This run uses the ASAP7 PDK with modified .lib files. The gates' delay, capacitance and power values were changed, so the results differ from those of the original ASAP7. The other PDK files (.lef, .gds, wire RC) are unchanged.

`src/rtl/vga_tile_renderer.sv`:
```
// vga_tile_renderer -- VGA sync generator with a scrolled tile-map background and
// colour-keyed sprite overlay, four pipeline stages from counters to registered RGB. Rev 1.0
`default_nettype none
module vga_tile_renderer #(
  parameter int          H_SYNC     = 112,
  parameter int          H_BACK     = 248,
  parameter int          H_ACTIVE   = 1280,
  parameter int          H_FRONT    = 48,
  parameter int          V_SYNC     = 3,
  parameter int          V_BACK     = 38,
  parameter int          V_ACTIVE   = 1024,
  parameter int          V_FRONT    = 1,
  parameter int          IMG_H      = 896,
  parameter int          TILE_LOG2  = 6,
  parameter int          MAP_W      = 212,
  parameter int          MAP_AW     = 12,
  parameter int          ATLAS_AW   = 18,
  parameter int          ATLAS_W    = 640,
  parameter int          NSPR       = 2,
  parameter logic [15:0] KEY        = 16'd23743,
  parameter int          SCROLL_MAX = 12160
) (
  input  logic                     clk,
  input  logic                     rst,
  input  logic [13:0]              scroll_in,
  input  logic                     scroll_we,
  input  logic [NSPR-1:0]          spr_en,
  input  logic [NSPR*11-1:0]       spr_x,
  input  logic [NSPR*10-1:0]       spr_y,
  input  logic [NSPR*ATLAS_AW-1:0] spr_base,
  output logic [MAP_AW-1:0]        map_addr,
  input  logic [5:0]               map_data,
  output logic [ATLAS_AW-1:0]      tile_addr,
  input  logic [15:0]              tile_data,
  output logic [NSPR*ATLAS_AW-1:0] spr_addr,
  input  logic [NSPR*16-1:0]       spr_data,
  output logic [3:0]               red,
  output logic [3:0]               green,
  output logic [3:0]               blue,
  output logic                     hs,
  output logic                     vs,
  output logic                     frame_start
);
  localparam int COL  = H_SYNC + H_BACK + H_ACTIVE + H_FRONT;
  localparam int ROW  = V_SYNC + V_BACK + V_ACTIVE + V_FRONT;
  localparam int HOFF = H_SYNC + H_BACK;
  localparam int VOFF = V_SYNC + V_BACK;
  localparam int TILE = 1 << TILE_LOG2;
  localparam int TPR  = ATLAS_W >> TILE_LOG2;
  localparam int HW   = $clog2(COL);
  localparam int VW   = $clog2(ROW);

  localparam logic [HW-1:0] H_LO   = HW'(HOFF);
  localparam logic [HW-1:0] H_HI   = HW'(HOFF + H_ACTIVE);
  localparam logic [HW-1:0] H_SY   = HW'(H_SYNC);
  localparam logic [HW-1:0] H_LAST = HW'(COL - 1);
  localparam logic [VW-1:0] V_LO   = VW'(VOFF);
  localparam logic [VW-1:0] V_HI   = VW'(VOFF + V_ACTIVE);
  localparam logic [VW-1:0] V_SY   = VW'(V_SYNC);
  localparam logic [VW-1:0] V_LAST = VW'(ROW - 1);
  localparam logic [13:0]   SMAX   = 14'(SCROLL_MAX);

  logic [HW-1:0] h_cnt;
  logic [VW-1:0] v_cnt;
  logic [13:0]   pending, scroll;

  logic          active_c, draw_c, hs_c, vs_c, fs_c;
  logic [10:0]   x_c;
  logic [9:0]    y_c;
  logic [14:0]   wx_c;
  logic [NSPR-1:0] hit_c;
  logic [11:0]   dx_c [NSPR];
  logic [10:0]   dy_c [NSPR];

  logic [TILE_LOG2-1:0] tx1, ty1;
  logic                 draw1, draw2, draw3;
  logic [NSPR-1:0]      hit1, hit2, hit3;
  logic [TILE_LOG2-1:0] dx1 [NSPR];
  logic [TILE_LOG2-1:0] dy1 [NSPR];
  logic [ATLAS_AW-1:0]  base1 [NSPR];

  logic [ATLAS_AW-1:0]      tile_nxt;
  logic [NSPR*ATLAS_AW-1:0] spr_nxt;
  logic [15:0]              tile_pix3, pix_c;
  logic [NSPR*16-1:0]       spr_pix3;
  logic [3:0]               hs_d, vs_d, fs_d;

  always_ff @(posedge clk or negedge rst) begin
    if (!rst) begin
      h_cnt   <= '0;
      v_cnt   <= '0;
      pending <= '0;
      scroll  <= '0;
    end else begin
      if (h_cnt == H_LAST) begin
        h_cnt <= '0;
        v_cnt <= (v_cnt == V_LAST) ? '0 : v_cnt + VW'(1);
      end else begin
        h_cnt <= h_cnt + HW'(1);
      end
      if (scroll_we) pending <= scroll_in;
      // scroll only moves at the top-left corner so a frame never tears
      if (h_cnt == '0 && v_cnt == '0) scroll <= (pending > SMAX) ? SMAX : pending;
    end
  end

  always_comb begin
    active_c = (h_cnt >= H_LO) && (h_cnt < H_HI) && (v_cnt >= V_LO) && (v_cnt < V_HI);
    x_c      = 11'(h_cnt) - 11'(HOFF);
    y_c      = 10'(v_cnt) - 10'(VOFF);
    wx_c     = 15'(x_c) + 15'(scroll);
    draw_c   = active_c && (y_c < 10'(IMG_H));
    hs_c     = (h_cnt >= H_SY);
    vs_c     = (v_cnt >= V_SY);
    fs_c     = (h_cnt == '0) && (v_cnt == '0);
    hit_c    = '0;
    for (int i = 0; i < NSPR; i++) begin
      dx_c[i]  = 12'(x_c) - 12'(spr_x[i*11 +: 11]);
      dy_c[i]  = 11'(y_c) - 11'(spr_y[i*10 +: 10]);
      hit_c[i] = spr_en[i] && active_c
                 && (x_c >= spr_x[i*11 +: 11]) && (dx_c[i] < 12'(TILE))
                 && (y_c >= spr_y[i*10 +: 10]) && (dy_c[i] < 11'(TILE));
    end
  end

  always_comb begin
    tile_nxt = ATLAS_AW'((32'(map_data) % 32'(TPR)) * 32'(TILE)
                       + (32'(map_data) / 32'(TPR)) * 32'(TILE * ATLAS_W)
                       + 32'(ty1) * 32'(ATLAS_W) + 32'(tx1));
    spr_nxt = '0;
    for (int i = 0; i < NSPR; i++) begin
      if (hit1[i])
        spr_nxt[i*ATLAS_AW +: ATLAS_AW] =
          ATLAS_AW'(32'(base1[i]) + 32'(dy1[i]) * 32'(ATLAS_W) + 32'(dx1[i]));
    end
  end

  // Descending scan so the lowest-index opaque sprite wins.
  always_comb begin
    pix_c = tile_pix3;
    for (int i = NSPR - 1; i >= 0; i--) begin
      if (hit3[i] && (spr_pix3[i*16 +: 16] != KEY)) pix_c = spr_pix3[i*16 +: 16];
    end
  end

  always_ff @(posedge clk or negedge rst) begin
    if (!rst) begin
      tx1       <= '0;
      ty1       <= '0;
      draw1     <= 1'b0;
      hit1      <= '0;
      map_addr  <= '0;
      for (int i = 0; i < NSPR; i++) begin
        dx1[i]   <= '0;
        dy1[i]   <= '0;
        base1[i] <= '0;
      end
      draw2     <= 1'b0;
      hit2      <= '0;
      tile_addr <= '0;
      spr_addr  <= '0;
      draw3     <= 1'b0;
      hit3      <= '0;
      tile_pix3 <= '0;
      spr_pix3  <= '0;
      red       <= '0;
      green     <= '0;
      blue      <= '0;
    end else begin
      tx1      <= wx_c[TILE_LOG2-1:0];
      ty1      <= y_c[TILE_LOG2-1:0];
      draw1    <= draw_c;
      hit1     <= hit_c;
      map_addr <= MAP_AW'((32'(y_c) >> TILE_LOG2) * 32'(MAP_W) + (32'(wx_c) >> TILE_LOG2));
      for (int i = 0; i < NSPR; i++) begin
        dx1[i]   <= dx_c[i][TILE_LOG2-1:0];
        dy1[i]   <= dy_c[i][TILE_LOG2-1:0];
        base1[i] <= spr_base[i*ATLAS_AW +: ATLAS_AW];
      end
      draw2     <= draw1;
      hit2      <= hit1;
      tile_addr <= tile_nxt;
      spr_addr  <= spr_nxt;
      draw3     <= draw2;
      hit3      <= hit2;
      tile_pix3 <= tile_data;
      spr_pix3  <= spr_data;
      red       <= draw3 ? pix_c[15:12] : 4'd0;
      green     <= draw3 ? pix_c[10:7]  : 4'd0;
      blue      <= draw3 ? pix_c[4:1]   : 4'd0;
    end
  end

  // Sync delay line resets to the asserted (low) state.
  always_ff @(posedge clk or negedge rst) begin
    if (!rst) begin
      hs_d <= '0;
      vs_d <= '0;
      fs_d <= '0;
    end else begin
      hs_d <= {hs_d[2:0], hs_c};
      vs_d <= {vs_d[2:0], vs_c};
      fs_d <= {fs_d[2:0], fs_c};
    end
  end

  assign hs          = hs_d[3];
  assign vs          = vs_d[3];
  assign frame_start = fs_d[3];
endmodule
`default_nettype wire

```
`config.mk`:
```
export PLATFORM = asap7
export DESIGN_NAME = vga_tile_renderer
export DESIGN_NICKNAME = d
export VERILOG_FILES = /design/src/rtl/vga_tile_renderer.sv
export SDC_FILE = /design/constraint.sdc
export NUM_CORES = 1
export LEC_CHECK = 0
export BC_NLDM_LIB_FILES = /design/modified/asap7sc7p5t_AO_RVT_FF_nldm_211120.lib /design/modified/asap7sc7p5t_INVBUF_RVT_FF_nldm_220122.lib /design/modified/asap7sc7p5t_OA_RVT_FF_nldm_211120.lib /design/modified/asap7sc7p5t_SIMPLE_RVT_FF_nldm_211120.lib /design/modified/asap7sc7p5t_SEQ_RVT_FF_nldm_220123.lib
export BUFFER_PORTS_ARGS = -buffer_cell BUFx4_ASAP7_75t_R
export CORE_ASPECT_RATIO = 0.9
export CORE_UTILIZATION = 45
export CORNER = BC
export DETAILED_ROUTE_END_ITERATION = 10
export PLACE_DENSITY = 0.66
export SYNTH_ARGS = -nofsm -noshare
export SYNTH_HDL_FRONTEND = slang
export SYNTH_SLANG_ARGS = --single-unit
export TNS_END_PERCENT = 50
```
`constraint.sdc`:
```
# times in ps, capacitances in fF
create_clock -name clk -period 715 [get_ports clk]
set_clock_uncertainty 15 [all_clocks]
set_input_delay 35.75 -clock clk [delete_from_list [all_inputs] [get_ports clk]]
set_output_delay 35.75 -clock clk [all_outputs]
set_load 2 [all_outputs]
```
`asap7_excerpts/config.mk`:
```
# From asap7/config.mk (excerpt)
# The design's config.mk overrides what is set with ?=.
export DONT_USE_CELLS          = *x1p*_ASAP7* *xp*_ASAP7*
export DONT_USE_CELLS          += SDF* ICG*
export IO_PLACER_H             ?= M4
export IO_PLACER_V             ?= M5
export MIN_ROUTING_LAYER       ?= M2
export MIN_CLK_ROUTING_LAYER   ?= M4
export MAX_ROUTING_LAYER       ?= M7
```
`asap7_excerpts/tech.lef`:
```
# From asap7/lef/asap7_tech_1x_201209.lef (excerpt)
LAYER M2
  TYPE ROUTING ;
  DIRECTION HORIZONTAL ;
  WIDTH 0.018 ;
  PITCH 0.045 0.036 ;
END M2
LAYER M3
  TYPE ROUTING ;
  DIRECTION VERTICAL ;
  PITCH 0.036 ;
  WIDTH 0.018 ;
END M3
LAYER M4
  TYPE ROUTING ;
  DIRECTION HORIZONTAL ;
  PITCH 0.048 ;
  WIDTH 0.024 ;
END M4
LAYER M5
  TYPE ROUTING ;
  DIRECTION VERTICAL ;
  PITCH 0.048 ;
  WIDTH 0.024 ;
END M5
LAYER M6
  TYPE ROUTING ;
  DIRECTION HORIZONTAL ;
  PITCH 0.064 ;
  WIDTH 0.032 ;
END M6
LAYER M7
  TYPE ROUTING ;
  DIRECTION VERTICAL ;
  PITCH 0.064 ;
  WIDTH 0.032 ;
  TYPE ROUTING ;
  DIRECTION VERTICAL ;
END M7
# From asap7/lef/asap7sc7p5t_28_R_1x_220121a.lef (excerpt)
SITE asap7sc7p5t
  CLASS CORE ;
  SIZE 0.054 BY 0.270 ;
END asap7sc7p5t
```
`asap7_excerpts/setRC.tcl`:
```
# From asap7/setRC.tcl (excerpt)
# kohm/um and fF/um, for estimates until the routed wires are extracted.
set_layer_rc -layer M2 -resistance 4.62311E-02 -capacitance 1.84542E-01
set_layer_rc -layer M3 -resistance 3.63251E-02 -capacitance 1.53955E-01
set_layer_rc -layer M4 -resistance 2.03083E-02 -capacitance 1.89434E-01
set_layer_rc -layer M5 -resistance 1.93005E-02 -capacitance 1.71593E-01
set_layer_rc -layer M6 -resistance 1.18619E-02 -capacitance 1.76146E-01
set_layer_rc -layer M7 -resistance 1.25311E-02 -capacitance 1.47030E-01
set_wire_rc -signal -resistance 3.23151E-02 -capacitance 1.73323E-01
set_wire_rc -clock -resistance 5.13971E-02 -capacitance 1.44549E-01
```
`asap7_excerpts/modified/cells.lib`:
```
/* modified .lib (not the original values) */
/* Excerpt of the modified library that the flow read. It holds, for a selection of cell families,
   the type with the most total area after synthesis (run 1). Some cells of the worst setup path
   after layout (run 1) are included. Some of that path's arcs have their delay table, with only the
   index points near the path's slews and loads. Of an arc's conditions, only those that set its
   delay on the path are kept. The other tables are samples, cut to their first index points. Units
   and nominal conditions, the same in each file, are given once. Other cells, attributes and tables
   are omitted. */
/* /design/modified/asap7sc7p5t_AO_RVT_FF_nldm_211120.lib (modified) */
library (asap7sc7p5t_AO_RVT_FF_nldm_211120) {
  delay_model : table_lookup;
  capacitive_load_unit (1,ff);
  leakage_power_unit : "1pW";
  time_unit : "1ps";
  voltage_unit : "1V";
  nom_voltage : 0.77;
  lu_table_template (delay_template_7x7_x1) {
    variable_1 : input_net_transition;
    variable_2 : total_output_net_capacitance;
  }
  cell (AO21x1_ASAP7_75t_R) {
    area : 0.08748;
    leakage_power () {
      value : 54.13;
    }
    pin (Y) {
      direction : output;
      function : "(A1 * A2) + (B)";
    }
    pin (A1) {
      direction : input;
      capacitance : 0.589008;
      rise_capacitance : 0.589008;
      fall_capacitance : 0.581017;
    }
    pin (A2) {
      direction : input;
      capacitance : 0.602464;
      rise_capacitance : 0.602464;
      fall_capacitance : 0.602301;
    }
    pin (B) {
      direction : input;
      capacitance : 0.60274;
      rise_capacitance : 0.595477;
      fall_capacitance : 0.60274;
    }
  }
  cell (AO32x2_ASAP7_75t_R) {
    area : 0.13122;
    pin (Y) {
      direction : output;
      function : "(A1 * A2 * A3) + (B1 * B2)";
      timing () {
        related_pin : "A3";
        timing_sense : positive_unate;
        timing_type : combinational;
        when : "(A1 * A2 * !B1 * !B2)";
        cell_rise (delay_template_7x7_x1) {
          index_1 ("10, 20");
          index_2 ("1.44, 2.88, 5.76");
          values ( \
            "30.9593, 35.0543, 41.8477", \
            "32.8418, 36.9301, 43.7224" \
          );
        }
      }
    }
    pin (A1) {
      direction : input;
      capacitance : 0.533826;
      rise_capacitance : 0.529448;
      fall_capacitance : 0.533826;
    }
    pin (A2) {
      direction : input;
      capacitance : 0.446067;
      rise_capacitance : 0.446067;
      fall_capacitance : 0.443195;
    }
    pin (A3) {
      direction : input;
      capacitance : 0.491354;
      rise_capacitance : 0.491354;
      fall_capacitance : 0.487915;
    }
    pin (B1) {
      direction : input;
      capacitance : 0.462991;
      rise_capacitance : 0.462991;
      fall_capacitance : 0.462841;
    }
    pin (B2) {
      direction : input;
      capacitance : 0.421449;
      rise_capacitance : 0.421449;
      fall_capacitance : 0.416915;
    }
  }
}
/* /design/modified/asap7sc7p5t_INVBUF_RVT_FF_nldm_220122.lib (modified) */
library (asap7sc7p5t_INVBUF_RVT_FF_nldm_211120) {
  lu_table_template (delay_template_7x7_x1) {
    variable_1 : input_net_transition;
    variable_2 : total_output_net_capacitance;
  }
  cell (BUFx2_ASAP7_75t_R) {
    area : 0.0729;
    leakage_power () {
      value : 108.723;
    }
    pin (Y) {
      direction : output;
      function : "A";
      timing () {
        related_pin : "A";
        timing_sense : positive_unate;
        timing_type : combinational;
        cell_rise (delay_template_7x7_x1) {
          index_1 ("5, 10");
          index_2 ("1.44, 2.88");
          values ( \
            "17.1962, 20.2954", \
            "19.2625, 22.3537" \
          );
        }
      }
    }
    pin (A) {
      direction : input;
      capacitance : 0.432782;
      rise_capacitance : 0.432782;
      fall_capacitance : 0.43253;
    }
  }
  cell (INVx1_ASAP7_75t_R) {
    area : 0.04374;
    leakage_power () {
      value : 26.093;
    }
    pin (Y) {
      direction : output;
      function : "!A";
      timing () {
        related_pin : "A";
        timing_sense : negative_unate;
        timing_type : combinational;
        cell_fall (delay_template_7x7_x1) {
          index_1 ("20, 40");
          index_2 ("0.72, 1.44, 2.88");
          values ( \
            "11.7574, 16.0531, 22.6871", \
            "14.7746, 20.5664, 29.537" \
          );
        }
      }
    }
    pin (A) {
      direction : input;
      capacitance : 0.485438;
      rise_capacitance : 0.485411;
      fall_capacitance : 0.485438;
    }
  }
}
/* /design/modified/asap7sc7p5t_OA_RVT_FF_nldm_211120.lib (modified) */
library (asap7sc7p5t_OA_RVT_FF_nldm_211120) {
  lu_table_template (delay_template_7x7_x1) {
    variable_1 : input_net_transition;
    variable_2 : total_output_net_capacitance;
  }
  cell (OA211x2_ASAP7_75t_R) {
    area : 0.11664;
    pin (Y) {
      direction : output;
      function : "(A1 * B * C) + (A2 * B * C)";
      timing () {
        related_pin : "A2";
        timing_sense : positive_unate;
        timing_type : combinational;
        cell_fall (delay_template_7x7_x1) {
          index_1 ("10, 20, 40");
          index_2 ("1.44, 2.88, 5.76");
          values ( \
            "30.1536, 33.7198, 39.546", \
            "34.0694, 37.636, 43.3983", \
            "41.2861, 44.8236, 50.6158" \
          );
        }
      }
    }
    pin (A1) {
      direction : input;
      capacitance : 0.551989;
      rise_capacitance : 0.547372;
      fall_capacitance : 0.551989;
    }
    pin (A2) {
      direction : input;
      capacitance : 0.581827;
      rise_capacitance : 0.581468;
      fall_capacitance : 0.581827;
    }
    pin (B) {
      direction : input;
      capacitance : 0.445757;
      rise_capacitance : 0.445757;
      fall_capacitance : 0.438897;
    }
    pin (C) {
      direction : input;
      capacitance : 0.456206;
      rise_capacitance : 0.456206;
      fall_capacitance : 0.447925;
    }
  }
  cell (OA21x2_ASAP7_75t_R) {
    area : 0.10206;
    leakage_power () {
      value : 114.841;
    }
    pin (Y) {
      direction : output;
      function : "(A1 * B) + (A2 * B)";
    }
    pin (A1) {
      direction : input;
      capacitance : 0.630724;
      rise_capacitance : 0.622322;
      fall_capacitance : 0.630724;
    }
    pin (A2) {
      direction : input;
      capacitance : 0.66146;
      rise_capacitance : 0.66146;
      fall_capacitance : 0.661389;
    }
    pin (B) {
      direction : input;
      capacitance : 0.649047;
      rise_capacitance : 0.649047;
      fall_capacitance : 0.641837;
    }
  }
}
/* /design/modified/asap7sc7p5t_SIMPLE_RVT_FF_nldm_211120.lib (modified) */
library (asap7sc7p5t_SIMPLE_RVT_FF_nldm_250407) {
  lu_table_template (delay_template_7x7) {
    variable_1 : input_net_transition;
    variable_2 : total_output_net_capacitance;
  }
  power_lut_template (power_template_7x7) {
    variable_1 : input_transition_time;
    variable_2 : total_output_net_capacitance;
  }
  cell (AND2x2_ASAP7_75t_R) {
    area : 0.08748;
    cell_leakage_power : 71.2838;
    leakage_power () {
      value : 71.2838;
    }
    pin (Y) {
      direction : output;
      function : "(A * B)";
      timing () {
        related_pin : "A";
        timing_sense : positive_unate;
        timing_type : combinational;
        cell_rise (delay_template_7x7) {
          index_1 ("5, 10, 20");
          index_2 ("1.44, 2.88");
          values ( \
            "12.754, 14.9379", \
            "13.6053, 15.7871", \
            "15.1246, 17.318" \
          );
        }
      }
    }
    pin (A) {
      direction : input;
      capacitance : 0.441111;
      rise_capacitance : 0.441111;
      fall_capacitance : 0.432304;
    }
    pin (B) {
      direction : input;
      capacitance : 0.450069;
      rise_capacitance : 0.449388;
      fall_capacitance : 0.450069;
    }
  }
  cell (FAx1_ASAP7_75t_R) {
    area : 0.20412;
    pin (CON) {
      direction : output;
      function : "(!A * !B) + (!A * !CI) + (!B * !CI)";
      timing () {
        related_pin : "B";
        timing_sense : negative_unate;
        timing_type : combinational;
        when : "(!A * CI)";
        cell_rise (delay_template_7x7) {
          index_1 ("20, 40");
          index_2 ("1.44, 2.88, 5.76");
          values ( \
            "26.6302, 35.3588, 52.4643", \
            "33.4592, 42.5399, 59.7057" \
          );
        }
      }
    }
    pin (SN) {
      direction : output;
      function : "(A * B * !CI) + (A * !B * CI) + (!A * B * CI) + (!A * !B * !CI)";
    }
    pin (A) {
      direction : input;
      capacitance : 1.65506;
      rise_capacitance : 1.65506;
      fall_capacitance : 1.65353;
    }
    pin (B) {
      direction : input;
      capacitance : 1.816;
      rise_capacitance : 1.81336;
      fall_capacitance : 1.816;
    }
    pin (CI) {
      direction : input;
      capacitance : 1.33754;
      rise_capacitance : 1.33572;
      fall_capacitance : 1.33754;
    }
  }
  cell (MAJx2_ASAP7_75t_R) {
    area : 0.13122;
    cell_leakage_power : 169.45;
    leakage_power () {
      value : 169.45;
    }
    pin (Y) {
      direction : output;
      function : "(A * B) + (A * C) + (B * C)";
      internal_power () {
        related_pin : "C";
        rise_power (power_template_7x7) {
          index_1 ("5, 10, 20");
          index_2 ("1.44, 2.88, 5.76");
          values ( \
            "0.576312, 0.591041, 0.610658", \
            "0.568643, 0.583639, 0.604884", \
            "0.560593, 0.573551, 0.592034" \
          );
        }
      }
    }
    pin (A) {
      direction : input;
      capacitance : 0.534672;
      rise_capacitance : 0.534672;
      fall_capacitance : 0.534424;
    }
    pin (B) {
      direction : input;
      capacitance : 1.01307;
      rise_capacitance : 1.00412;
      fall_capacitance : 1.01307;
    }
    pin (C) {
      direction : input;
      capacitance : 0.872419;
      rise_capacitance : 0.870353;
      fall_capacitance : 0.872419;
    }
  }
  cell (NAND2x1_ASAP7_75t_R) {
    area : 0.08748;
    cell_leakage_power : 44.5439;
    leakage_power () {
      value : 44.5439;
    }
    pin (Y) {
      direction : output;
      function : "(!A) + (!B)";
      timing () {
        related_pin : "A";
        timing_sense : negative_unate;
        timing_type : combinational;
        cell_rise (delay_template_7x7) {
          index_1 ("40, 80");
          index_2 ("0.72, 1.44, 2.88, 5.76");
          values ( \
            "17.3171, 20.5512, 26.1237, 35.1645", \
            "23.7585, 28.0006, 35.34, 47.1621" \
          );
        }
      }
    }
    pin (A) {
      direction : input;
      capacitance : 0.809235;
      rise_capacitance : 0.809235;
      fall_capacitance : 0.783983;
    }
    pin (B) {
      direction : input;
      capacitance : 0.810412;
      rise_capacitance : 0.809205;
      fall_capacitance : 0.810412;
    }
  }
  cell (NOR2x1_ASAP7_75t_R) {
    area : 0.08748;
    cell_leakage_power : 44.4967;
    leakage_power () {
      value : 44.4967;
    }
    pin (Y) {
      direction : output;
      function : "(!A * !B)";
      timing () {
        related_pin : "A";
        timing_sense : negative_unate;
        timing_type : combinational;
        cell_rise (delay_template_7x7) {
          index_1 ("5, 10, 20");
          index_2 ("0.72, 1.44");
          values ( \
            "7.48223, 9.5654", \
            "8.8262, 10.9759", \
            "10.5577, 13.1207" \
          );
        }
      }
    }
    pin (A) {
      direction : input;
      capacitance : 1.01318;
      rise_capacitance : 0.979058;
      fall_capacitance : 1.01318;
    }
    pin (B) {
      direction : input;
      capacitance : 1.0269;
      rise_capacitance : 1.0269;
      fall_capacitance : 1.02507;
    }
  }
  cell (OR2x2_ASAP7_75t_R) {
    area : 0.08748;
    pin (Y) {
      direction : output;
      function : "(A) + (B)";
      timing () {
        related_pin : "B";
        timing_sense : positive_unate;
        timing_type : combinational;
        cell_rise (delay_template_7x7) {
          index_1 ("5, 10, 20");
          index_2 ("1.44, 2.88");
          values ( \
            "20.42, 23.9687", \
            "22.7149, 26.2568", \
            "26.9071, 30.4449" \
          );
        }
      }
    }
    pin (A) {
      direction : input;
      capacitance : 0.614307;
      rise_capacitance : 0.600817;
      fall_capacitance : 0.614307;
    }
    pin (B) {
      direction : input;
      capacitance : 0.612085;
      rise_capacitance : 0.612085;
      fall_capacitance : 0.611474;
    }
  }
  cell (OR3x1_ASAP7_75t_R) {
    area : 0.08748;
    cell_leakage_power : 55.3331;
    leakage_power () {
      value : 55.3331;
    }
    pin (Y) {
      direction : output;
      function : "(A) + (B) + (C)";
    }
    pin (A) {
      direction : input;
      capacitance : 0.699454;
      rise_capacitance : 0.699454;
      fall_capacitance : 0.69814;
    }
    pin (B) {
      direction : input;
      capacitance : 0.65611;
      rise_capacitance : 0.643562;
      fall_capacitance : 0.65611;
    }
    pin (C) {
      direction : input;
      capacitance : 0.691507;
      rise_capacitance : 0.677484;
      fall_capacitance : 0.691507;
    }
  }
  cell (TIEHIx1_ASAP7_75t_R) {
    area : 0.04374;
    cell_leakage_power : 0.735119;
    leakage_power () {
      value : 0.735119;
    }
    pin (H) {
      direction : output;
      function : "1";
    }
  }
  cell (XNOR2x2_ASAP7_75t_R) {
    area : 0.16038;
    cell_leakage_power : 192.956;
    leakage_power () {
      value : 192.956;
    }
    pin (Y) {
      direction : output;
      function : "(A * B) + (!A * !B)";
      timing () {
        related_pin : "A";
        timing_sense : non_unate;
        timing_type : combinational;
        cell_rise (delay_template_7x7) {
          index_1 ("5, 10");
          index_2 ("1.44, 2.88, 5.76");
          values ( \
            "21.3574, 23.6928, 27.8857", \
            "22.5474, 24.8884, 29.0771" \
          );
        }
      }
      internal_power () {
        related_pin : "B";
        rise_power (power_template_7x7) {
          index_1 ("5, 10, 20");
          index_2 ("1.44, 2.88, 5.76");
          values ( \
            "0.858444, 0.871992, 0.883489", \
            "0.850243, 0.86298, 0.875181", \
            "0.845272, 0.858263, 0.870578" \
          );
        }
      }
    }
    pin (A) {
      direction : input;
      capacitance : 0.995661;
      rise_capacitance : 0.989764;
      fall_capacitance : 0.995661;
    }
    pin (B) {
      direction : input;
      capacitance : 0.933193;
      rise_capacitance : 0.933193;
      fall_capacitance : 0.84476;
    }
  }
}
/* /design/modified/asap7sc7p5t_SEQ_RVT_FF_nldm_220123.lib (modified) */
library (asap7sc7p5t_SEQ_RVT_FF_nldm_220123) {
  lu_table_template (delay_template_7x7) {
    variable_1 : input_net_transition;
    variable_2 : total_output_net_capacitance;
  }
  power_lut_template (passive_power_template_7x1) {
    variable_1 : input_transition_time;
  }
  cell (DFFASRHQNx1_ASAP7_75t_R) {
    area : 0.37908;
    leakage_power () {
      value : 114.403;
    }
    pin (QN) {
      direction : output;
      function : "IQN";
      timing () {
        related_pin : "CLK";
        timing_sense : non_unate;
        timing_type : rising_edge;
        cell_rise (delay_template_7x7) {
          index_1 ("10, 20");
          index_2 ("2.88, 5.76, 11.52");
          values ( \
            "60.2701, 72.4618, 93.2518", \
            "63.6818, 75.8773, 96.6595" \
          );
        }
      }
    }
    pin (CLK) {
      direction : input;
      capacitance : 0.372332;
      rise_capacitance : 0.372332;
      fall_capacitance : 0.372189;
      internal_power () {
        when : "(!D * !RESETN * !SETN * !QN)";
        rise_power (passive_power_template_7x1) {
          index_1 ("5, 10, 20");
          values ( \
            "0.2676, 0.263728, 0.259978" \
          );
        }
      }
    }
    pin (D) {
      direction : input;
      capacitance : 0.461337;
      rise_capacitance : 0.461337;
      fall_capacitance : 0.459178;
    }
    pin (RESETN) {
      direction : input;
      capacitance : 0.594153;
      rise_capacitance : 0.594153;
      fall_capacitance : 0.592224;
    }
    pin (SETN) {
      direction : input;
      capacitance : 0.8617;
      rise_capacitance : 0.859961;
      fall_capacitance : 0.8617;
    }
    ff (IQN,IQNN) {
      clear : "!SETN";
      clocked_on : "CLK";
      next_state : "!D";
      preset : "!RESETN";
    }
  }
}
```
(results with the modified .lib)
== Use of the excerpt's cells after synthesis (run 1) ==
{| class="wikitable"
|+ Cells by type
! cell !! number !! area (µm²)
|-
| DFFASRHQNx1 || 265 || 100.456
|-
| XNOR2x2 || 125 || 20.048
|-
| MAJx2 || 75 || 9.842
|-
| INVx1 || 200 || 8.748
|-
| AND2x2 || 70 || 6.124
|-
| FAx1 || 29 || 5.919
|-
| NOR2x1 || 64 || 5.599
|-
| AO21x1 || 61 || 5.336
|-
| NAND2x1 || 56 || 4.899
|-
| BUFx2 || 63 || 4.593
|-
| OA21x2 || 44 || 4.491
|-
| OR3x1 || 49 || 4.287
|-
| OA211x2 || 31 || 3.616
|-
| OR2x2 || 26 || 2.274
|-
| AO32x2 || 1 || 0.131
|-
| TIEHIx1 || 1 || 0.044
|-
| other types (29) || 257 || 33.636
|-
| total || 1,417 || 220.041
|}

== Worst setup path after layout (run 1), arc by arc ==
Loads are pin plus wire capacitance. Wire resistance can move a delay away from a plain table lookup.

* Path kind: reg-to-reg
* Clock arrival at the launching flip-flop: 87.4 ps

{| class="wikitable"
|+ Arcs
! cell !! arc !! edge in and out !! wire delay to the input (ps) !! input slew (ps) !! output load (fF) !! cell delay (ps)
|-
| DFFASRHQNx1 || CLK->QN || rise->rise || 0.0 || 15.3 || 4.85 || 70.2
|-
| OA22x2 || B2->Y || rise->rise || 0.4 || 50.7 || 0.78 || 27.9
|-
| OA211x2 || C->Y || rise->rise || 0.1 || 9.4 || 1.57 || 27.0
|-
| AO21x1 || B->Y || rise->rise || 0.1 || 14.4 || 1.38 || 20.9
|-
| FAx1 || CI->CON || rise->fall || 0.1 || 17.1 || 4.37 || 34.0
|-
| OR2x2 || A->Y || fall->fall || 0.5 || 63.5 || 0.85 || 38.2
|-
| OA211x2 || A2->Y || fall->fall || 0.1 || 14.5 || 0.85 || 30.4
|-
| OR3x1 || A->Y || fall->fall || 0.1 || 12.4 || 2.78 || 39.7
|-
| OR3x1 || B->Y || fall->fall || 0.4 || 28.8 || 1.41 || 39.9
|-
| AO221x1 || A1->Y || fall->fall || 0.1 || 18.7 || 5.45 || 50.8
|-
| NAND2x1 || A->Y || fall->rise || 1.2 || 47.0 || 2.37 || 25.6
|-
| FAx1 || CI->CON || rise->fall || 0.1 || 29.9 || 1.05 || 21.8
|-
| FAx1 || CON->SN || fall->rise || 0.0 || 37.3 || 0.53 || 17.2
|-
| INVx1 || A->Y || rise->fall || 0.0 || 39.3 || 2.53 || 27.1
|-
| FAx1 || B->CON || fall->rise || 0.1 || 34.3 || 1.79 || 33.7
|-
| MAJx2 || A->Y || rise->rise || 0.1 || 44.6 || 1.24 || 29.3
|-
| AOI211x1 || C->Y || rise->fall || 0.2 || 10.7 || 1.18 || 12.4
|-
| AOI22x1 || A1->Y || fall->rise || 0.1 || 32.0 || 2.31 || 29.5
|-
| OA221x2 || C->Y || rise->rise || 0.3 || 36.5 || 1.45 || 28.3
|-
| OR2x2 || B->Y || rise->rise || 0.1 || 11.8 || 1.77 || 24.2
|-
| AO32x2 || A3->Y || rise->rise || 0.1 || 13.5 || 0.67 || 29.4
|}

* Data arrival time: 749.3 ps
* Required time: 768.3 ps
* Setup slack: 19.0 ps

(results with the modified .lib)
==> results.yml, run 1 <==
run_status:
  outcome: "finished, final reports clean"
timing:
  min_period_over_period_pct: 97.3
  fmaxAchievable_ghz: 1.44
  final_max_slew_viol_count: 0
  fin_crit_ps: 696
  rsz0062_at_grt: "false"
  worstMarginPinSlew_ps: 205
  fin_hold_ws_ps: 3.15
  setup_viol: 0
  slew_headroom_pct: 35.8
  hold_violations: 0
  fin_setup_tns_ps: 0
logic_synthesis:
  synth.avg_cell_area_um2: 0.155
  ys_async_sr_fraction_pct: 100
  yosysSeqAreaShare_pct: 45.7
  syn_inst: 1417
  ys_types: 45
  netlist_area_um2: 220
  synth_top_area_cell: "DFFASRHQNx1"
  synth_ff_type: "DFFASRHQNx1"
  yosysTopAreaCellShare_pct: 45.7
  synth_area_leaders: "DFFASRHQNx1, XNOR2x2, XOR2x2, MAJx2, INVx1"
  ys_ff_latch: 265
  yosysWarnings: 1
hold_path:
  hp-start: "spr_base[5]"
  hold_class: "input port to flip-flop"
  holdPathStages: 5
  holdPathEnd: "base1[23]"
cells_and_area:
  finalNonFillerCells: 2516
  area_delta_synth_final_pct: 35.4
  most-common-layout-cells: "BUFx2, DFFASRHQNx1, TIEHIx1, BUFx4, INVx1"
  multi_input_area_um2: 105
  fin_area_um2: 298
  fillCellCount: 2261
  fin_util_pct: 61.6
  final_nets: 2530
  seq_area_um2: 100
  diodes: 0
  layout_commonest_cell: "BUFx2"
  drive_gt1_share_pct: 51.5
route:
  drtIter0Drc: 389
  postRouteWirelength_mm: 5.10
  viasPerCell: 6.53
  firstDrtPassIters: 4
  wire_per_inst_um: 2.03
  vias: 16417
  drc: 0
  ant_nets: 0
setup_path:
  path_class: "flip-flop to flip-flop"
  endpoint_kind: "flip-flop"
  r2r-end: "map_addr[11]"
  cp.arrival_ps: 749
  critical_path_peak_fanout: 6
  ff2ff_setup_slack_ps: 19
  reg2reg_depth: 19
  cp.required_ps: 768
  crit_path_start_kind: "flip-flop"
  r2r-start: "scroll[1]"
placement:
  dp_cells: 1992
  postPlaceCellArea_um2: 254
  routabilityCongestion: 0.558
  post-dp-hpwl_mm: 3.30
  portBuffers: 227
clocking:
  clk_latency_ps: 87
  cts-htree-levels: 1
  clock_sinks: 265
  cts_inserted_buffers: 18
  clock_path_buffers: 3
  cts_root_buf: "BUFx8"
  cts_tree: "done"
  clk_pin_slew_worst_paths_ps: 16
power_and_ir_drop:
  powerDensity_mw_per_mm2: 3530
  cellLeakagePower_nw: 172
  ir_drop_uv: 1910
global_routing:
  globalRouteTotalUtil_pct: 9.94
  grt_max_degree: 153
  globalRouteOverflowTotal: 0
  grt_pass1_wl_mm: 7.62
  grt_pass1_vias: 15232
floorplanning:
  core_area_um2: 484
  die_h_um: 23.0
  rows: 77
  initial_core_util_pct: 45.5
  ios: 232
  die_w_um: 25.3
  die_area_um2: 582
flow_run:
  max_cap_viol_count: 0
worst max-delay path: stages (launching register included):
cell,delay (ps)
DFFASRHQNx1,70
OA22x2,28
OA211x2,27
AO21x1,21
FAx1,34
OR2x2,38
OA211x2,30
OR3x1,40
OR3x1,40
AO221x1,51
NAND2x1,26
FAx1,39
INVx1,27
FAx1,34
MAJx2,29
AOI211x1,12
AOI22x1,29
OA221x2,28
OR2x2,24
AO32x2,29
flip-flops by register name, indices dropped and copies added (netlist names), 2 cells and up:
name	flops
red	4
scroll	14
base1	36
v_cnt	11
hit2	2
ty1	6
dx1	12
pending	14
tile_addr	18
hit1	2
blue	4
tile_pix3	12
spr_addr	36
tx1	6
fs_d	4
map_addr	12
dy1	12
vs_d	4
h_cnt	11
hit3	2
green	4
hs_d	4
spr_pix3	32
final cells by class:
type / instances / area share (%)
multi-input cells: 873 / 35.2
flip-flops and latches: 265 / 33.7
repair buffers: 726 / 20.2
tie cells: 265 / 3.89
inverters: 201 / 2.96
clock buffers: 21 / 2.01
well taps: 154 / 1.51
clock inverters: 11 / 0.553
how the worst max path moves through the flow:
stage	from	endpoint	slack [ps]	cells after the start
2_1_floorplan	h_cnt[1]	map_addr[11]	34	20
3_3_place_gp	scroll[0]	map_addr[11]	32	19
3_5_place_dp	scroll[0]	map_addr[11]	18	19
4_1_cts	scroll[0]	map_addr[11]	13	19
5_1_grt	scroll[1]	map_addr[11]	0.8	19
6_report	scroll[1]	map_addr[11]	19	19
cells in the mapped netlist (9+ instances only):
master,n
AND2x2,70
AND3x1,34
AND4x1,17
AO21x1,61
AO221x1,14
AOI21x1,9
BUFx2,63
BUFx3,9
DFFASRHQNx1,265
FAx1,29
INVx1,200
MAJx2,75
NAND2x1,56
NOR2x1,64
OA211x2,31
OA21x2,44
OAI21x1,21
OR2x2,26
OR3x1,49
OR4x1,18
XNOR2x2,125
XOR2x2,68
cells by family (layout without fill, tap and decap cells):
| group | after synthesis | after routing | synth area share (%) |
|---|---|---|---|
| adder cells (fa/ha/maj) | 104 | 104 | 7.16 |
| AO/OA/AOI/OAI | 226 | 226 | 12.0 |
| AND/OR/NAND/NOR | 350 | 350 | 14.4 |
| buffers and inverters | 278 | 959 | 6.75 |
| other | 1 | 265 | 0.0199 |
| flip-flops | 265 | 265 | 45.7 |
| XOR/XNOR | 193 | 193 | 14.1 |
power by group:
part / switching [mW] / internal [mW] / total, mW / leakage, nW
sequential: 0.0241 / 0.348 / 0.372 / 17.9
combinational: 0.133 / 0.175 / 0.308 / 145
clock: 0.182 / 0.190 / 0.372 / 8.30
per-stage QoR:
step                      setup WS, ps  total power [mW]
after CTS                         12.8              1.04
final                             19.0              1.05
after global routing             0.816              1.09
after floorplan                   34.1             0.572
after detailed placement          17.7             0.637
after global placement            32.4             0.635
routing by layer:
metal | routed length (µm) | up-vias | track usage [%] | part of all wire (%)
M1 | - | 6143 | - | -
M2 | 1630 | 9062 | 21.0 | 32
M3 | 2730 | 1005 | 21.9 | 53
M4 | 492 | 207 | 2.53 | 9.6
M5 | 251 | 0 | 2.95 | 4.9
M6 | 0 | 0 | 0 | 0
M7 | 0 | - | 0 | 0
repair_timing:
| action | 4_1_cts | 5_1_grt |
|---|---|---|
| setup endpoints to repair | 0 | 2 |
| endpoints found under the hold margin | 275 | 53 |
| setup buffers | 0 | 5 |
| hold buffers | 406 | 80 |
No activity file was read; power rests on OpenSTA's default activity.
==> inputs of run 2 (changes only) <==
REMOVE_ABC_BUFFERS = 1   (was not set)
(results with the modified .lib)
==> results.yml, run 2 (synthesized netlist as in run 1, its figures left out) <==
run_status:
  outcome: "finished, violations left"
  violations: "hold timing, slew limit"
clocking:
  clock_path_buffers: 3
  clk_latency_ps: 90
  cts_tree: "done"
  cts-htree-levels: 1
  cts_inserted_buffers: 18
  clk_pin_slew_worst_paths_ps: 14
  clock_sinks: 265
  cts_root_buf: "BUFx8"
floorplanning:
  die_area_um2: 582
  rows: 77
  ios: 232
  initial_core_util_pct: 45.5
  die_h_um: 23.0
  core_area_um2: 484
  die_w_um: 25.3
timing:
  setup_viol: 0
  fmaxAchievable_ghz: 1.46
  fin_setup_tns_ps: 0
  fin_hold_ws_ps: -0.298
  setup_slack_ps: 27.9
  final_max_slew_viol_count: 29
  worstMarginPinSlew_ps: 334
  hold_violations: 1
  slew_headroom_pct: -4.40
  fin_crit_ps: 687
  rsz0062_at_grt: "false"
  min_period_over_period_pct: 96.1
setup_path:
  critPathBufInv: 1
  path_depth: 19
  critPathTopFamily: "compound AO/OA/AOI/OAI gates"
  endpoint_kind: "flip-flop"
  cp.arrival_ps: 740
  crit_path_cell_trace: "OR2x2, OA211x2, AO21x1, FAx1, OR2x2, OA211x2, OR3x1, OR3x1, AO221x2, NAND2x1, FAx1, INVx1, FAx1, MAJx2, AOI211x1, AOI22x1, OA221x2, OR2x2, AO32x2"
  crit_path_start_kind: "flip-flop"
  path_class: "flip-flop to flip-flop"
  critical_path_peak_fanout: 6
  cp.required_ps: 768
  critical_path.slowest_cell: "DFFASRHQNx1"
  reg2reg_depth: 19
  slowest_delay_ps: 66
power_and_ir_drop:
  cellLeakagePower_nw: 169
  ir_drop_uv: 1800
  powerDensity_mw_per_mm2: 3540
route:
  vias: 16003
  drc: 0
  drtIter0Drc: 366
  ant_nets: 0
  wl_m3_mm: 2.59
  firstDrtPassIters: 4
  route.m4.wl_um: 455
  drt-m2-wl_mm: 1.64
  wire_per_inst_um: 1.97
  viasPerCell: 6.45
  postRouteWirelength_mm: 4.88
cells_and_area:
  final_nets: 2497
  fin_util_pct: 60.9
  multi_input_area_um2: 105
  fillCellCount: 2275
  finalNonFillerCells: 2482
  most-common-layout-cells: "BUFx2, DFFASRHQNx1, TIEHIx1, BUFx4, INVx1"
  drive_gt1_share_pct: 50.9
  seq_area_um2: 100
  area_delta_synth_final_pct: 33.9
  layout_commonest_cell: "BUFx2"
  diodes: 0
  top_regs: "base1 (36), spr_addr (36), spr_pix3 (32)"
placement:
  post-dp-hpwl_mm: 3.30
  dp_cells: 1992
  place_ws_ps: 24.8
  routabilityCongestion: 0.553
  portBuffers: 227
hold_path:
  hold_class: "input port to asynchronous set/reset pin"
global_routing:
  globalRouteOverflowTotal: 0
  grt_pass1_wl_mm: 7.50
  globalRouteTotalUtil_pct: 9.79
  grt_max_degree: 127
  grt_pass1_vias: 15066
flow_run:
  max_cap_viol_count: 0
## run 2: cell types whose count changed in the layout (fill, tap and decap cells not counted), moves of 2 or more
cell	before	now
BUFx12	2	4
BUFx2	485	459
BUFx3	11	6
INVx4	0	3
INVx5	3	0
## run 2: per-stage QoR
step / power, mW / hold WS, ps / instance area (µm²)
finish: 1.04 / -0.298 / 295
CTS: 1.04 / -30.4 / 291
detailed placement: 0.637 / 25.5 / 254
floorplan: 0.566 / -0.548 / 226
global route: 1.08 / 0.515 / 295
global placement: 0.634 / 25.0 / 254
## run 2: power by group
part	switching, mW	internal, mW	total [mW]
registers	0.0245	0.348	0.373
logic	0.130	0.172	0.303
clock network	0.172	0.197	0.369
total	0.327	0.718	1.04
## run 2: worst paths after layout
kind / start / endpoint / slack (ps)
setup / recovery: scroll[0] / map_addr[11] / 28
hold / removal: rst / draw3 / -0.3
setup reg to reg: scroll[0] / map_addr[11] / 28
hold reg to reg: vs_d[2] / vs_d[3] / 18
max in group asynchronous: rst / scroll[11] / 572
min in group clk: spr_x[1] / dx1[7] / 1
## run 2: final cells by class
type / count / area share [%]
tap: 154 / 1.52
inverter: 201 / 2.99
clock buffer: 23 / 2.15
multi-input combinational: 873 / 35.5
clock inverter: 8 / 0.262
timing repair buffer: 693 / 19.5
sequential: 265 / 34.1
tie: 265 / 3.93
## run 2: timing repair
action | in CTS | in global routing
hold buffers | 405 | 54
setup buffers | 0 | 0
hold endpoints to repair | 215 | 28
endpoints found under the setup margin | 0 | 1
## run 2: metal layers
layer  up-vias  GRT usage [%]  share of wire [%]
M1        6075              -                  -
M2        8821           21.1                 34
M3         926           21.8                 53
M4         181           2.34                9.3
M5           0           2.35                4.0
M6           0              0                  0
M7           -              0                  0
## run 2: worst reg2reg max path, delay by kind of cell, from the launching register on
kind                       cells  stage delay, ps
adders and majority gates      4             132
and+or+nand+nor                6             198
buffers and inverters          1              27
AOI/OAI and AO/OA              8             230
DFF                            1              66
==> inputs of run 3 (changes only) <==
HOLD_SLACK_MARGIN = 2.0   (was not set)
REMOVE_ABC_BUFFERS = not set   (was 1)
(results with the modified .lib)
==> results.yml, run 3 (synthesized netlist as in run 1, its figures left out) <==
route:
  vias: 16573
  ant_nets: 0
  postRouteWirelength_mm: 5.16
  firstDrtPassIters: 4
  wire_per_inst_um: 2.02
  viasPerCell: 6.50
  drc: 0
  drtIter0Drc: 338
cells_and_area:
  fin_area_um2: 300
  diodes: 0
  area_delta_synth_final_pct: 36.5
  drive_gt1_share_pct: 52.2
  final_nets: 2565
  finalNonFillerCells: 2551
  top_regs: "base1 (36), spr_addr (36), spr_pix3 (32)"
  most-common-layout-cells: "BUFx2, DFFASRHQNx1, TIEHIx1, BUFx4, INVx1"
  layout_commonest_cell: "BUFx2"
global_routing:
  grt_pass1_vias: 15276
  globalRouteOverflowTotal: 0
  grt_max_degree: 153
  top_usage_layer: "M3"
  grt_util_m3_pct: 22.2
  grt_use_m4_pct: 2.28
  grt_pass1_wl_mm: 7.61
  globalRouteTotalUtil_pct: 9.95
  m2_usage_pct: 21.1
floorplanning:
  die_area_um2: 582
  rows: 77
  core_area_um2: 484
  ios: 232
  die_h_um: 23.0
  initial_core_util_pct: 45.5
  die_w_um: 25.3
clocking:
  cts_root_buf: "BUFx8"
  cts_tree: "done"
  clock_path_buffers: 3
  clk_latency_ps: 87
  clock_sinks: 265
  cts-htree-levels: 1
  clk_pin_slew_worst_paths_ps: 18
  cts_inserted_buffers: 18
timing:
  fin_hold_ws_ps: 5.14
  worstMarginPinSlew_ps: 210
  slew_headroom_pct: 34.4
  fmaxAchievable_ghz: 1.44
  fin_crit_ps: 695
  hold_violations: 0
  min_period_over_period_pct: 97.2
  setup_viol: 0
  fin_setup_tns_ps: 0
  rsz0062_at_grt: "false"
  final_max_slew_viol_count: 0
setup_path:
  critical_path_peak_fanout: 6
  cp.arrival_ps: 749
  endpoint_kind: "flip-flop"
  path_class: "flip-flop to flip-flop"
  cp.required_ps: 769
  crit_path_start_kind: "flip-flop"
placement:
  portBuffers: 227
  postPlaceCellArea_um2: 254
  routabilityCongestion: 0.558
  dp_cells: 1992
  post-dp-hpwl_mm: 3.30
run_status:
  outcome: "finished, final reports clean"
power_and_ir_drop:
  p_seq_share_pct: 35.3
  clockPowerShare_pct: 35.2
  power_frac_comb_pct: 29.6
  p_switching_mw: 0.339
  switching_share_pct: 32.2
  powerDensity_mw_per_mm2: 3510
  ir_drop_uv: 1630
  internal-power_mw: 0.715
  cellLeakagePower_nw: 174
hold_path:
  hold_class: "input port to flip-flop"
flow_run:
  max_cap_viol_count: 0
[run 3: cell types whose count changed in the layout (fill, tap and decap cells not counted)]
cell | previous run | this run
AO221x1 | 13 | 14
AO221x2 | 1 | 0
BUFx12 | 4 | 2
BUFx16f | 15 | 16
BUFx2 | 459 | 520
BUFx3 | 6 | 11
BUFx8 | 4 | 5
CKINVDCx16 | 0 | 1
CKINVDCx5p33 | 0 | 1
INVx3 | 4 | 5
INVx4 | 3 | 0
INVx5 | 0 | 3
[run 3: final timing paths]
kind | from | endpoint | slack (ps) | depth (start not counted)
min in group asynchronous | rst | red[1] | 19 | 6
max reg2reg | scroll[1] | map_addr[11] | 20 | 19
max | scroll[1] | map_addr[11] | 20 | 19
min reg2reg | fs_d[1] | fs_d[2] | 20 | 1
min | spr_data[19] | spr_pix3[19] | 5 | 5
max in group asynchronous | rst | scroll[13] | 543 | 7
[run 3: repair_timing]
item                       4_1_cts  5_1_grt
setup endpoints to repair        0        2
setup buffers                    0        5
hold endpoints to repair       276       64
hold buffers                   407      114
[run 3: layout make-up]
type / instances / area (µm²)
fillers: 2221 / 183
clock buffers: 21 / 5.98
repair buffers: 761 / 62.7
tie cells: 265 / 11.6
well taps: 154 / 4.49
clock inverters: 11 / 1.65
multi-input cells: 873 / 105
flip-flops and latches: 265 / 100
inverters: 201 / 8.81
[run 3: worst max-delay path, cell delays in order (launching register included)]
cell,delay [ps]
DFFASRHQNx1,70
OA22x2,28
OA211x2,27
AO21x1,21
FAx1,34
OR2x2,38
OA211x2,30
OR3x1,40
OR3x1,40
AO221x1,51
NAND2x1,26
FAx1,39
INVx1,27
FAx1,33
MAJx2,29
AOI211x1,12
AOI22x1,30
OA221x2,28
OR2x2,24
AO32x2,29
[run 3: routing by layer]
metal / routed length, µm / vias to the layer above
M1: - / 6212
M4: 500 / 211
M7: 4 / -
M6: 2 / 4
M2: 1660 / 9123
M3: 2740 / 1019
M5: 249 / 4
[run 3: per-stage QoR]
step | setup slack, ps | utilization (%) | power [mW]
2_1_floorplan | 34.1 | - | 0.572
3_3_place_gp | 32.4 | 52.5 | 0.635
3_5_place_dp | 17.7 | 52.5 | 0.637
4_1_cts | 12.8 | 60.2 | 1.04
5_1_grt | 0.816 | 62.1 | 1.10
6_report | 20.0 | 62.1 | 1.05
[run 3: power groups by stage]
stage / sequential (mW) / clock, mW / combinational, mW
floorplan: 0.371 / 0 / 0.201
global placement: 0.380 / 0 / 0.255
detailed placement: 0.380 / 0 / 0.257
CTS: 0.372 / 0.376 / 0.297
global route: 0.374 / 0.395 / 0.327
finish: 0.372 / 0.371 / 0.312
